$ cat config.mk
export PLATFORM = ihp-sg13g2
export DESIGN_NAME = seg_bcd_counter_display
export DESIGN_NICKNAME = d
export VERILOG_FILES = /design/src/rtl/seg_pkg.sv /design/src/rtl/seg_bcd_decoder.sv /design/src/rtl/seg_bcd_counter_display.sv
export SDC_FILE = /design/constraint.sdc
export NUM_CORES = 1
export LEC_CHECK = 0
export BUFFER_PORTS_ARGS = -buffer_cell sg13g2_buf_2
export CAP_MARGIN = 20
export CORE_ASPECT_RATIO = 0.9
export CORE_UTILIZATION = 30
export CTS_CLUSTER_DIAMETER = 100
export DETAILED_ROUTE_END_ITERATION = 16
export PLACE_DENSITY = 0.43
export SLEW_MARGIN = 20
export SYNTH_ARGS = -nofsm -noshare
export SYNTH_HDL_FRONTEND = slang
export SYNTH_SLANG_ARGS = --single-unit
$ cat constraint.sdc
create_clock -name clk -period 2 [get_ports clk]
set_input_delay 0.1 -clock clk [delete_from_list [all_inputs] [get_ports clk]]
set_output_delay 0.1 -clock clk [all_outputs]
set_load 0.05 [all_outputs]
$ cat src/rtl/seg_pkg.sv
// Shared constants for the BCD counter / seven-segment display slice.
// Segment patterns are active-low: bit7 = decimal point (kept off),
// bits [6:0] = g..a.
package seg_pkg;

   localparam logic [7:0] SEG_0     = 8'hC0;
   localparam logic [7:0] SEG_1     = 8'hF9;
   localparam logic [7:0] SEG_2     = 8'hA4;
   localparam logic [7:0] SEG_3     = 8'hB0;
   localparam logic [7:0] SEG_4     = 8'h99;
   localparam logic [7:0] SEG_5     = 8'h92;
   localparam logic [7:0] SEG_6     = 8'h82;
   localparam logic [7:0] SEG_7     = 8'hF8;
   localparam logic [7:0] SEG_8     = 8'h80;
   localparam logic [7:0] SEG_9     = 8'h90;
   localparam logic [7:0] SEG_BLANK = 8'hFF;

   localparam logic [3:0] BCD_MAX   = 4'd9;

endpackage

$ cat src/rtl/seg_bcd_decoder.sv
// Combinational BCD digit to active-low seven-segment pattern.
// Ports:
//   digit  in  4  BCD digit (values above 9 show as blank)
//   seg    out 8  active-low segments, bit7 = decimal point (always off)
module seg_bcd_decoder
   import seg_pkg::*;
(
   input  logic [3:0] digit,
   output logic [7:0] seg
);

   always_comb begin
      seg = SEG_BLANK;
      case (digit)
         4'd0:    seg = SEG_0;
         4'd1:    seg = SEG_1;
         4'd2:    seg = SEG_2;
         4'd3:    seg = SEG_3;
         4'd4:    seg = SEG_4;
         4'd5:    seg = SEG_5;
         4'd6:    seg = SEG_6;
         4'd7:    seg = SEG_7;
         4'd8:    seg = SEG_8;
         4'd9:    seg = SEG_9;
         default: seg = SEG_BLANK;
      endcase
   end

endmodule

$ cat src/rtl/seg_bcd_counter_display.sv
// Multi-digit BCD up/down counter driving a time-multiplexed
// seven-segment display.
// Ports:
//   clk        in  1              clock
//   rst        in  1              synchronous, active-low reset
//   en         in  1              count enable, sampled on tick
//   up_dn      in  1              1 = count up, 0 = count down
//   sat_mode   in  1              1 = saturate at limits, 0 = wrap
//   load       in  1              synchronous load strobe
//   load_val   in  4*NUM_DIGITS   BCD load value, digit 0 in [3:0]
//   blank_lz   in  1              1 = blank leading zeros
//   value      out 4*NUM_DIGITS   current BCD count
//   tc         out 1              one-cycle pulse on wrap/saturate hit
//   seg        out 8              active-low segments (bit7 = dp, off)
//   digit_sel  out NUM_DIGITS     active-low one-hot position select
module seg_bcd_counter_display
   import seg_pkg::*;
#(
   parameter int NUM_DIGITS = 6,
   parameter int TICK_DIV   = 50000000,
   parameter int SCAN_DIV   = 131072
)
(
   input  logic                    clk,
   input  logic                    rst,
   input  logic                    en,
   input  logic                    up_dn,
   input  logic                    sat_mode,
   input  logic                    load,
   input  logic [4*NUM_DIGITS-1:0] load_val,
   input  logic                    blank_lz,
   output logic [4*NUM_DIGITS-1:0] value,
   output logic                    tc,
   output logic [7:0]              seg,
   output logic [NUM_DIGITS-1:0]   digit_sel
);

   localparam int VW = 4 * NUM_DIGITS;
   localparam int TW = $clog2(TICK_DIV);
   localparam int SW = $clog2(SCAN_DIV);
   localparam int IW = (NUM_DIGITS > 1) ? $clog2(NUM_DIGITS) : 1;

   localparam logic [TW-1:0] TICK_LAST = TW'(TICK_DIV - 1);
   localparam logic [SW-1:0] SCAN_LAST = SW'(SCAN_DIV - 1);
   localparam logic [IW-1:0] IDX_LAST  = IW'(NUM_DIGITS - 1);

   logic [TW-1:0] tick_cnt;
   logic [SW-1:0] scan_cnt;
   logic [IW-1:0] idx;
   logic          tick;
   logic          scan_wrap;

   logic [VW-1:0] load_clamped;
   logic [VW-1:0] val_inc;
   logic [VW-1:0] val_dec;
   logic          all_nines;
   logic          all_zero;
   logic [3:0]    d_up;
   logic [3:0]    d_dn;

   logic [3:0]    cur_digit;
   logic [7:0]    dec_seg;
   logic          upper_zero;
   logic          blank;

   assign tick      = (tick_cnt == TICK_LAST);
   assign scan_wrap = (scan_cnt == SCAN_LAST);

   always_ff @(posedge clk) begin
      if (!rst) begin
         tick_cnt <= '0;
      end else if (tick) begin
         tick_cnt <= '0;
      end else begin
         tick_cnt <= tick_cnt + 1'b1;
      end
   end

   always_comb begin
      load_clamped = '0;
      for (int i = 0; i < NUM_DIGITS; i++) begin
         load_clamped[4*i +: 4] = (load_val[4*i +: 4] > BCD_MAX) ? BCD_MAX
                                                                  : load_val[4*i +: 4];
      end
   end

   // Ripple carry/borrow across digits. The carry-out of the increment
   // is exactly the all-9s condition and the borrow-out of the
   // decrement is exactly the all-zero condition, and the wrapped
   // results (all zeros / all nines) fall out of the ripple for free.
   always_comb begin
      val_inc   = value;
      val_dec   = value;
      all_nines = 1'b1;
      all_zero  = 1'b1;
      d_up      = '0;
      d_dn      = '0;
      for (int i = 0; i < NUM_DIGITS; i++) begin
         d_up = value[4*i +: 4];
         if (all_nines) begin
            if (d_up >= BCD_MAX) begin
               val_inc[4*i +: 4] = 4'd0;
            end else begin
               val_inc[4*i +: 4] = d_up + 4'd1;
               all_nines         = 1'b0;
            end
         end
         d_dn = value[4*i +: 4];
         if (all_zero) begin
            if (d_dn == 4'd0) begin
               val_dec[4*i +: 4] = BCD_MAX;
            end else begin
               val_dec[4*i +: 4] = d_dn - 4'd1;
               all_zero          = 1'b0;
            end
         end
      end
   end

   always_ff @(posedge clk) begin
      if (!rst) begin
         value <= '0;
         tc    <= 1'b0;
      end else if (load) begin
         value <= load_clamped;
         tc    <= 1'b0;
      end else if (tick && en) begin
         if (up_dn) begin
            tc <= all_nines;
            if (!(all_nines && sat_mode)) begin
               value <= val_inc;
            end
         end else begin
            tc <= all_zero;
            if (!(all_zero && sat_mode)) begin
               value <= val_dec;
            end
         end
      end else begin
         tc <= 1'b0;
      end
   end

   always_ff @(posedge clk) begin
      if (!rst) begin
         scan_cnt <= '0;
         idx      <= '0;
      end else if (scan_wrap) begin
         scan_cnt <= '0;
         idx      <= (idx == IDX_LAST) ? '0 : idx + 1'b1;
      end else begin
         scan_cnt <= scan_cnt + 1'b1;
      end
   end

   assign cur_digit = value[{idx, 2'b00} +: 4];

   // Walk from the most significant digit down; upper_zero at position i
   // means every digit at positions >= i is zero.
   always_comb begin
      upper_zero = 1'b1;
      blank      = 1'b0;
      for (int i = NUM_DIGITS - 1; i >= 0; i--) begin
         if (value[4*i +: 4] != 4'd0) begin
            upper_zero = 1'b0;
         end
         if ((i != 0) && (IW'(i) == idx) && upper_zero) begin
            blank = blank_lz;
         end
      end
   end

   seg_bcd_decoder u_dec (
      .digit (cur_digit),
      .seg   (dec_seg)
   );

   // Both display registers are loaded from the same idx so segment
   // data and position select always move together.
   always_ff @(posedge clk) begin
      if (!rst) begin
         seg       <= SEG_0;
         digit_sel <= ~NUM_DIGITS'(1);
      end else begin
         seg       <= blank ? SEG_BLANK : dec_seg;
         digit_sel <= ~(NUM_DIGITS'(1) << idx);
      end
   end

endmodule

==> results of run 1 <==
==> area by class of cell <==
class | count | share of cell area [%]
clock buffers | 17 | 6.11
tie cells | 85 | 5.03
repair buffers | 138 | 9.21
inverters | 23 | 1.02
flip-flops and latches | 84 | 33.6
multi-input cells | 536 | 44.5
clock inverters | 12 | 0.533
==> metrics by stage <==
step,instances,utilization [%],setup slack (ns),area (um^2)
after floorplan,792,-,0.329,10800
after global placement,866,34.7,0.188,11400
after detailed placement,866,34.7,0.150,11400
after CTS,895,37.2,0.139,12300
after global routing,895,37.2,0.0401,12300
final,895,37.2,0.173,12300
==> cell families (layout without fill, tap and decap cells) <==
kind of cell           count (synthesis)  after routing  synth area share (%)
other                                  1             85                0.0711
AND/OR/NAND/NOR                      318            318                  28.0
flip-flops                            84             84                  40.3
multiplexers                          19             19                  3.57
XOR/XNOR                              54             54                  7.68
AO/OA/AOI/OAI                        145            145                  14.2
buffers and inverters                 87            190                  6.20
==> registers in the layout, indices dropped and copies added (netlist names) <==
| name | count |
|---|---|
| value | 24 |
| tc | 1 |
| tick_cnt | 26 |
| idx | 3 |
| scan_cnt | 17 |
| digit_sel | 6 |
| seg | 7 |
==> cells in the final DEF, fill, tap and decap left out <==
cell,instances
buf_1,68
a21oi_2,1
xnor2_1,26
a221oi_1,10
nand4_1,19
a21oi_1,38
nand2_2,1
or4_1,1
buf_2,70
buf_8,1
buf_16,16
nor2_1,85
and2_1,23
mux4_1,1
dfrbpq_1,84
nor3_2,2
nand2_1,51
tiehi,85
and3_1,5
a22oi_1,21
o21ai_1,66
a21o_1,9
nor2b_1,17
or3_1,2
nand3_1,27
nor4_1,16
nor4_2,2
or2_1,11
nor3_1,21
inv_1,35
nand2b_1,14
xor2_1,28
nand3b_1,14
and4_1,7
mux2_1,18
==> critical path, delay by kind of cell (launching register included) <==
kind	cells	cell delay (ns)
buf+inv	1	0.21
flops	1	0.22
compound gates	1	0.08
mux	1	0.24
simple gates	5	0.97
==> report_power, final <==
group | switching [uW] | internal, uW
combinational | 342 | 197
clock | 569 | 1220
sequential | 40.2 | 2320
==> Yosys cell counts (9+ instances only) <==
cell type	number	share of area, %
a21o_1	9	1.1
a21oi_1	38	3.4
a221oi_1	10	1.4
a22oi_1	21	2.2
and2_1	23	2.0
buf_1	52	3.7
dfrbpq_1	84	40
inv_1	23	1.2
mux2_1	18	3.2
nand2_1	51	3.6
nand2b_1	14	1.2
nand3_1	27	2.4
nand3b_1	14	1.7
nand4_1	19	2.0
nor2_1	85	6.0
nor2b_1	17	1.5
nor3_1	21	1.9
nor4_1	16	1.7
o21ai_1	66	5.9
or2_1	11	0.98
xnor2_1	26	3.7
xor2_1	28	4.0
==> layer usage <==
layer,wire length [um],vias to the layer above
Metal1,-,2785
Metal2,11100,2308
Metal3,11100,58
Metal4,165,2
Metal5,4,-
==> worst paths after layout <==
check                                    to  slack (ns)    startpoint
worst max-delay path              value[14]        0.17   tick_cnt[0]
worst min-delay path              value[12]        0.03  load_val[12]
worst max register to register    value[14]        0.17   tick_cnt[0]
worst min register to register  scan_cnt[0]        0.31   scan_cnt[0]
==> impl_results.md, run 1 <==
- Area of the multi-input gates: 5460 um^2
- Max Slew Vio Count: 0
- Register area: just over 4000 um^2
- First-pass GRT wire length: 34900 um
- Worst path max stage delay: between 0.2 and 0.3 ns
- Ratio of cells with drive above 1 in the final layout: 10.4%
- Initial Utilization: 31.0%
- Routed len/inst: approximately 25 um
- Max-fanout violation count: 1
- Setup crit start kind: flip-flop
- Vias: 5153
- Hold path cells: 3
- GRT Metal4 Usage: 0%
- Die width: ~230 um
- GP Congestion: approximately 0.5
- Critical path's slowest cell: nor4_2
- CTS Sinks: 84
- Pwr Total: 4690 uW
- # IOs: 70
- GRT Metal3 Usage: 11.3%
- Shortest period the worst path allows: approximately 1.8 ns
- Top cell by count, worst path: nand4_1
- Mapped Avg Cell Area: 14.4 um^2
- Most used DFF post-synth: dfrbpq_1
- Post-synthesis cell count: between 700 and 800
- WHS: 0.0274 ns
- Post-route antenna net violation count: 0
- Register area share after synthesis: slightly above 40%
- Inserted Clock Buffers: 17
- Clock-pin slew on the worst setup and hold paths: 0.03 ns
- Post-cts sizing count: 0
- FF-to-FF path depth: 8
- Static leakage: 1.34 uW
- Power Density: 382 nW/um^2
- Htree depth: 4
- CTS tree: built
- N_taps: 0
- Initial antenna violation count: 0
- ANT cells: 0
- Setup bufs post-CTS: 0
- Final setup viols: 0
- RSZ-0062 raised after global routing: no
- Mapped cell area: between 10000 and 15000 um^2
- Post-Route Skew: 0.0161 ns
- Crit share post-route: 91.4%
- Worst slew margin: 85.1%
- Residual DRC count: 0
- CP required: 2.19 ns
- Die area: 48200 um^2
- Endpoints failing hold: 0
- Slew @ Worst Pin: 0.374 ns
- Most Used Layer, Global Route: Metal2
- Vias in the first global route: 5435
- Final HPWL DP: 17800 um
- Hold_buf cts: 0
- Failing checks: fanout limit
- Clk Latency, worst-skew pair: 0.31 ns
- Count of input and output buffers: 68
- Number of unique standard cell types used by synthesis: 34
- Std cell rows: 45
- Overflow left after global routing: 0
- Number of synthesized register bits: 84
- All-layer global routing usage: 6.20%
- F_max: about 550 MHz
- Max clock buf depth: 2
- CP Cell Sequence: nand4_1 -> nor4_1 -> nand4_1 -> buf_1 -> nor4_2 -> mux2_1 -> o21ai_1 -> and2_1
- Area Growth Syn to Fin: 20.0%
- CTS root buffer: buf_8
- Routed wire length: 22300 um
- Critical path type: flip-flop to flip-flop
- Min-delay worst type: primary input to flip-flop
- Synth warnings: 1
- DR pass1 iterations: 5
- Core Region: around 33000 um^2
- Routed vias/inst: roughly 5.8
- Starting DRT DRC Count: 240
- Status: finished with violations
- Peak VDD IR: roughly 7600 uV
- Die Y: 210 um
- Setup crit end kind: flip-flop
- Setup TNS: 0 ns
- Fill cell count: around 2200
- Worst EP arrival: 2.02 ns
- Max-cap viol count: 0
- Grt Metal2 use: 13.6%
- Crit-path max FO: 7
- Fin nets: 916
- Largest net degree at the start of global routing: 17
Note: power is estimated with default switching activity, not from simulation.
==> run 2, diff against run 1 <==
--- a/config.mk
+++ b/config.mk
@@ -11,7 +11,7 @@
 export CORE_UTILIZATION = 30
 export CTS_CLUSTER_DIAMETER = 100
 export DETAILED_ROUTE_END_ITERATION = 16
-export PLACE_DENSITY = 0.43
+export PLACE_DENSITY_LB_ADDON = 0.05
 export SLEW_MARGIN = 20
 export SYNTH_ARGS = -nofsm -noshare
 export SYNTH_HDL_FRONTEND = slang
==> run 2 against run 1 <==
Compared with the run above: the run still ends with fanout limit unresolved; via count increased by 1.0%; combinational power about the same; clock power about the same; first-iteration DRC count decreased by 13%; wire length decreased by 1.7%.
==> impl_results.md, run 2 (synthesized netlist as in run 1, its figures left out) <==
- Status: finished with violations
- Failing checks: fanout limit
- Register-to-register setup slack: 0.21 ns
- ANT cells: 0
- Power Density: 381 nW/um^2
- Die area: 48200 um^2
- Max-cap viol count: 0
- Crit share post-route: 89.7%
- Overflow left after global routing: 0
- Layout Cells excl Fill: 895
- Largest net degree at the start of global routing: 17
- Sequential fraction of design power: 50.5%
- Final Cell Area: around 12000 um^2
- First-pass GRT wire length: 34700 um
- Placed cells: between 800 and 900
- Initial antenna violation count: 0
- Worst EP arrival: between 1.5 and 2 ns
- Inserted Clock Buffers: 17
- Ratio of cells with drive above 1 in the final layout: between 10% and 20%
- CTS Sinks: 84
- Final HPWL DP: 17700 um
- Number of flip-flops in the largest register: 26
- N_taps: 0
- Setup crit end kind: flip-flop
- Commonest cells after routing, fill and taps aside: 85 x nor2_1, 85 x tiehi, 84 x dfrbpq_1
- Max-fanout violation count: 1
- Post-route antenna net violation count: 0
- Htree depth: 4
- Area Growth Syn to Fin: 20.0%
- Worst slew margin: a little under nine tenths
- GP Congestion: 0.530
- Peak VDD IR: roughly 4000 uV
- Residual DRC count: 0
- Routed vias/inst: 5.82
- Fin nets: between 900 and 1000
- Initial Utilization: 31.0%
- Critical path type: flip-flop to flip-flop
- Core Region: between 30000 and 40000 um^2
- Largest reg by FF count: tick_cnt
- Metal2 wire length: 10600 um
- Metal3 WL: 11100 um
- Die width: 229 um
- Max Slew Vio Count: 0
- Fill cell count: around 2200
- Hold path cells: 3
- # IOs: 70
- Routed len/inst: ~25 um
- Hold_buf cts: 0
- DR pass1 iterations: 4
- Slew @ Worst Pin: 0.373 ns
- Setup bufs post-CTS: 0
- Routed wire length: 22000 um
- Starting DRT DRC Count: 208
- Vias: around 5200
- F_max: 557 MHz
- Power Internal: roughly 3700 uW
- CTS tree: built
- Vias in the first global route: 5473
- Clock-pin slew on the worst setup and hold paths: ~0.030 ns
- CP required: 2.18 ns
- Power share of the combinational group: 11.5%
- RSZ-0062 raised after global routing: no
- Static leakage: 1.34 uW
- WL Metal4: 266 um
- FF-to-FF path depth: 8
- Sw Share: 20.1%
- All-layer global routing usage: 6.12%
- Post-Route Skew: between 0.015 and 0.02 ns
- Min-delay worst type: primary input to flip-flop
- Std cell rows: 45
- Count of input and output buffers: 68
- CTS root buffer: buf_8
- Setup crit start kind: flip-flop
- Crit-path max FO: 7
- Die Y: 210 um
- Largest registers: tick_cnt x26, value x24, scan_cnt x17
- Endpoints failing hold: 0
- Setup TNS: 0 ns
- Clk Latency, worst-skew pair: 0.30 ns
- P_sw: 940 uW
- Max clock buf depth: 2
- Clock share of power: 38.0%
- Final setup viols: 0
- Post-cts sizing count: 0
- Shortest period the worst path allows: 1.79 ns
- DP Area: around 11000 um^2
[run 2: cell counts in the layout (fill, tap and decap cells not counted)]
No cell type changed its count.
[run 2: layer usage]
metal   vias up  track usage (%)  part of all wire (%)
Metal3       73             11.6                    51
Metal1     2791                -                     -
Metal5        -                0                     0
Metal2     2343             12.9                    48
Metal4        0                0                   1.2
[run 2: final timing paths]
path / start / to
max: tick_cnt[0] / value[14]
min: load_val[15] / value[12]
max reg2reg: tick_cnt[0] / value[14]
min reg2reg: idx[1] / digit_sel[3]
[run 2: stage by stage]
stage	hold WS [ns]	total power (uW)	utilization, %	worst slack [ns]
4_1_cts	0.00793	4730	37.2	0.127
6_report	0.0252	4670	37.2	0.205
3_5_place_dp	0.289	2920	34.7	0.135
3_3_place_gp	0.287	2910	34.7	0.142
2_1_floorplan	0.218	2760	-	0.329
5_1_grt	0.0302	4860	37.2	0.00671
[run 2: power groups by stage]
stage,registers (uW),logic (uW),clock network [uW]
floorplan,2430,324,0
global placement,2380,532,0
detailed placement,2380,533,0
CTS,2360,535,1830
global route,2370,593,1900
finish,2360,536,1780
[run 2: area by class of cell]
class | count | area [um^2] | area share, %
Multi-Input combinational cell | 536 | 5460 | 44.5
Sequential cell | 84 | 4120 | 33.6
Timing Repair Buffer | 138 | 1130 | 9.21
Clock buffer | 17 | 749 | 6.11
Tie cell | 85 | 617 | 5.03
Inverter | 23 | 125 | 1.02
Clock inverter | 12 | 65.3 | 0.533
[run 2: critical path: stages (launching register included)]
cell and delay [ns]:
dfrbpq_1 0.22, nand4_1 0.22, nor4_1 0.20, nand4_1 0.19, buf_1 0.19, nor4_2 0.26
mux2_1 0.23, o21ai_1 0.08, and2_1 0.10
==> run 3, diff against run 2 <==
--- a/config.mk
+++ b/config.mk
@@ -8,10 +8,11 @@
 export BUFFER_PORTS_ARGS = -buffer_cell sg13g2_buf_2
 export CAP_MARGIN = 20
 export CORE_ASPECT_RATIO = 0.9
-export CORE_UTILIZATION = 30
+export CORE_UTILIZATION = 56
 export CTS_CLUSTER_DIAMETER = 100
 export DETAILED_ROUTE_END_ITERATION = 16
 export PLACE_DENSITY_LB_ADDON = 0.05
+export REMOVE_ABC_BUFFERS = 1
 export SLEW_MARGIN = 20
 export SYNTH_ARGS = -nofsm -noshare
 export SYNTH_HDL_FRONTEND = slang
==> run 3 against run 2 <==
Compared with the run above: power rose by 0.27%; design area decreased by 0.28%; sequential cell count unchanged; the run still ends with fanout limit unresolved; highest routed layer unchanged; die area decreased by 40%; maximum frequency shrank 1.8%; combinational power down 2%; first-iteration DRC count rose by 73%; clock skew down 0.0023 ns; cell count fell by 0.78%.
==> impl_results.md, run 3 (synthesized netlist as in run 1, its figures left out) <==
- DR pass1 iterations: 4
- Shortest period the worst path allows: 1.83 ns
- Setup bufs post-CTS: 0
- Die Y: between 150 and 200 um
- Static leakage: approximately 0.4 uW
- DP Area: 11400 um^2
- Failing checks: fanout limit
- Count of input and output buffers: 68
- All-layer global routing usage: 9.57%
- ANT cells: 0
- Max-cap viol count: 0
- Htree depth: 4
- Largest registers: tick_cnt x26, value x24, scan_cnt x17
- Max Slew Vio Count: 0
- N_taps: 0
- First-pass GRT wire length: 32500 um
- Setup TNS: 0 ns
- Hold path cells: 3
- Area Growth Syn to Fin: 19.7%
- Residual DRC count: 0
- Critical path type: flip-flop to flip-flop
- Die area: 28900 um^2
- Layout Cells excl Fill: 888
- Grt Metal2 use: between 20 and 30%
- FF-to-FF path depth: 8
- Routed len/inst: 22.8 um
- WL Metal4: about 1300 um
- CTS Sinks: 84
- Final HPWL DP: 15400 um
- Crit-path max FO: 7
- CTS tree: built
- Fin nets: slightly above 900
- Most Used Layer, Global Route: Metal2
- Worst path max stage delay: 0.31 ns
- Crit share post-route: 91.4%
- Area of the multi-input gates: about 5500 um^2
- Final setup viols: 0
- GP Congestion: 0.485
- Ratio of cells with drive above 1 in the final layout: between 10% and 20%
- WHS: 0.0270 ns
- Fill cell count: 912
- Setup crit end kind: flip-flop
- Max-fanout violation count: 1
- Commonest cells after routing, fill and taps aside: 85 x nor2_1, 85 x tiehi, 84 x dfrbpq_1
- Vias: around 5400
- Clock-pin slew on the worst setup and hold paths: 0.03 ns
- Core Region: 17700 um^2
- Max clock buf depth: 2
- Initial antenna violation count: 0
- Final Cell Area: about 12000 um^2
- Setup crit start kind: flip-flop
- Number of flip-flops in the largest register: 26
- CP Cell Sequence: nand3_1 -> nor4_1 -> nand4_1 -> buf_1 -> nor4_2 -> o21ai_1 -> mux2_1 -> a221oi_1
- Register-to-register setup slack: 0.17 ns
- Endpoints failing hold: 0
- Clk Latency, worst-skew pair: 0.30 ns
- Hold_buf cts: 0
- Largest reg by FF count: tick_cnt
- CP required: 2.15 ns
- Inserted Clock Buffers: 17
- # IOs: 70
- Power Density: 383 nW/um^2
- Largest net degree at the start of global routing: 17
- Placed cells: 857
- Peak VDD IR: 7570 uV
- CP bufs+invs: 1
- Die width: 177 um
- Routed vias/inst: ~6
- Slew @ Worst Pin: 0.395 ns
- F_max: between 500 and 600 MHz
- Worst slew margin: 84.2%
- Metal2 wire length: between 10000 and 15000 um
- CTS root buffer: buf_8
- Status: finished with violations
- Vias in the first global route: 5246
- Initial Utilization: just under 60%
- Post-Route Skew: between 0.015 and 0.02 ns
- Register area: 4120 um^2
- GRT Metal3 Usage: 13.6%
- GRT Metal4 Usage: 0.251%
- Critical path's slowest cell: nor4_2
- Worst path depth: 8
- Post-cts sizing count: 0
- RSZ-0062 raised after global routing: no
- Overflow left after global routing: 0
- Metal3 WL: 8280 um
- Routed wire length: 20300 um
- Worst EP arrival: 1.98 ns
- Starting DRT DRC Count: ~360
- Post-route antenna net violation count: 0
- Min-delay worst type: primary input to flip-flop
- Top delay family on crit path: simple AND/OR/NAND/NOR gates
- Std cell rows: 33
## run 3: final timing paths
| kind | end | startpoint |
|---|---|---|
| worst max register to register | value[12] | tick_cnt[4] |
| worst min-delay path | value[12] | load_val[15] |
| worst max-delay path | value[12] | tick_cnt[4] |
| worst min register to register | tick_cnt[0] | tick_cnt[0] |
## run 3: cell type report
cell class	instances	share of cell area (%)
Tie cell	85	5.05
Inverter	23	1.02
Sequential cell	84	33.7
Timing Repair Buffer	131	8.95
Multi-Input combinational cell	536	44.6
Clock buffer	17	6.13
Clock inverter	12	0.534
## run 3: stage by stage
step	setup WS (ns)	power [uW]	utilization, %
after floorplan	0.246	2720	-
after global placement	0.277	2890	64.2
after detailed placement	0.194	2900	64.2
after CTS	0.172	4700	68.8
after global routing	0.0175	4840	69.0
final	0.172	4690	69.0
## run 3: tightest hold or removal path, cell delays in order
cell and delay, ns:
buf_2 0.07, o21ai_1 0.04, a221oi_1 0.07
## run 3: per-layer routing
layer   up-vias  share of wire [%]
Metal5        -                  0
Metal4        0                6.5
Metal3      218                 41
Metal2     2417                 53
Metal1     2771                  -
## run 3: report_power, final
part | total [uW] | internal (uW) | switching, uW
Clock | 1800 | 1210 | 583
Combinational | 527 | 193 | 334
Sequential | 2360 | 2320 | 39.9
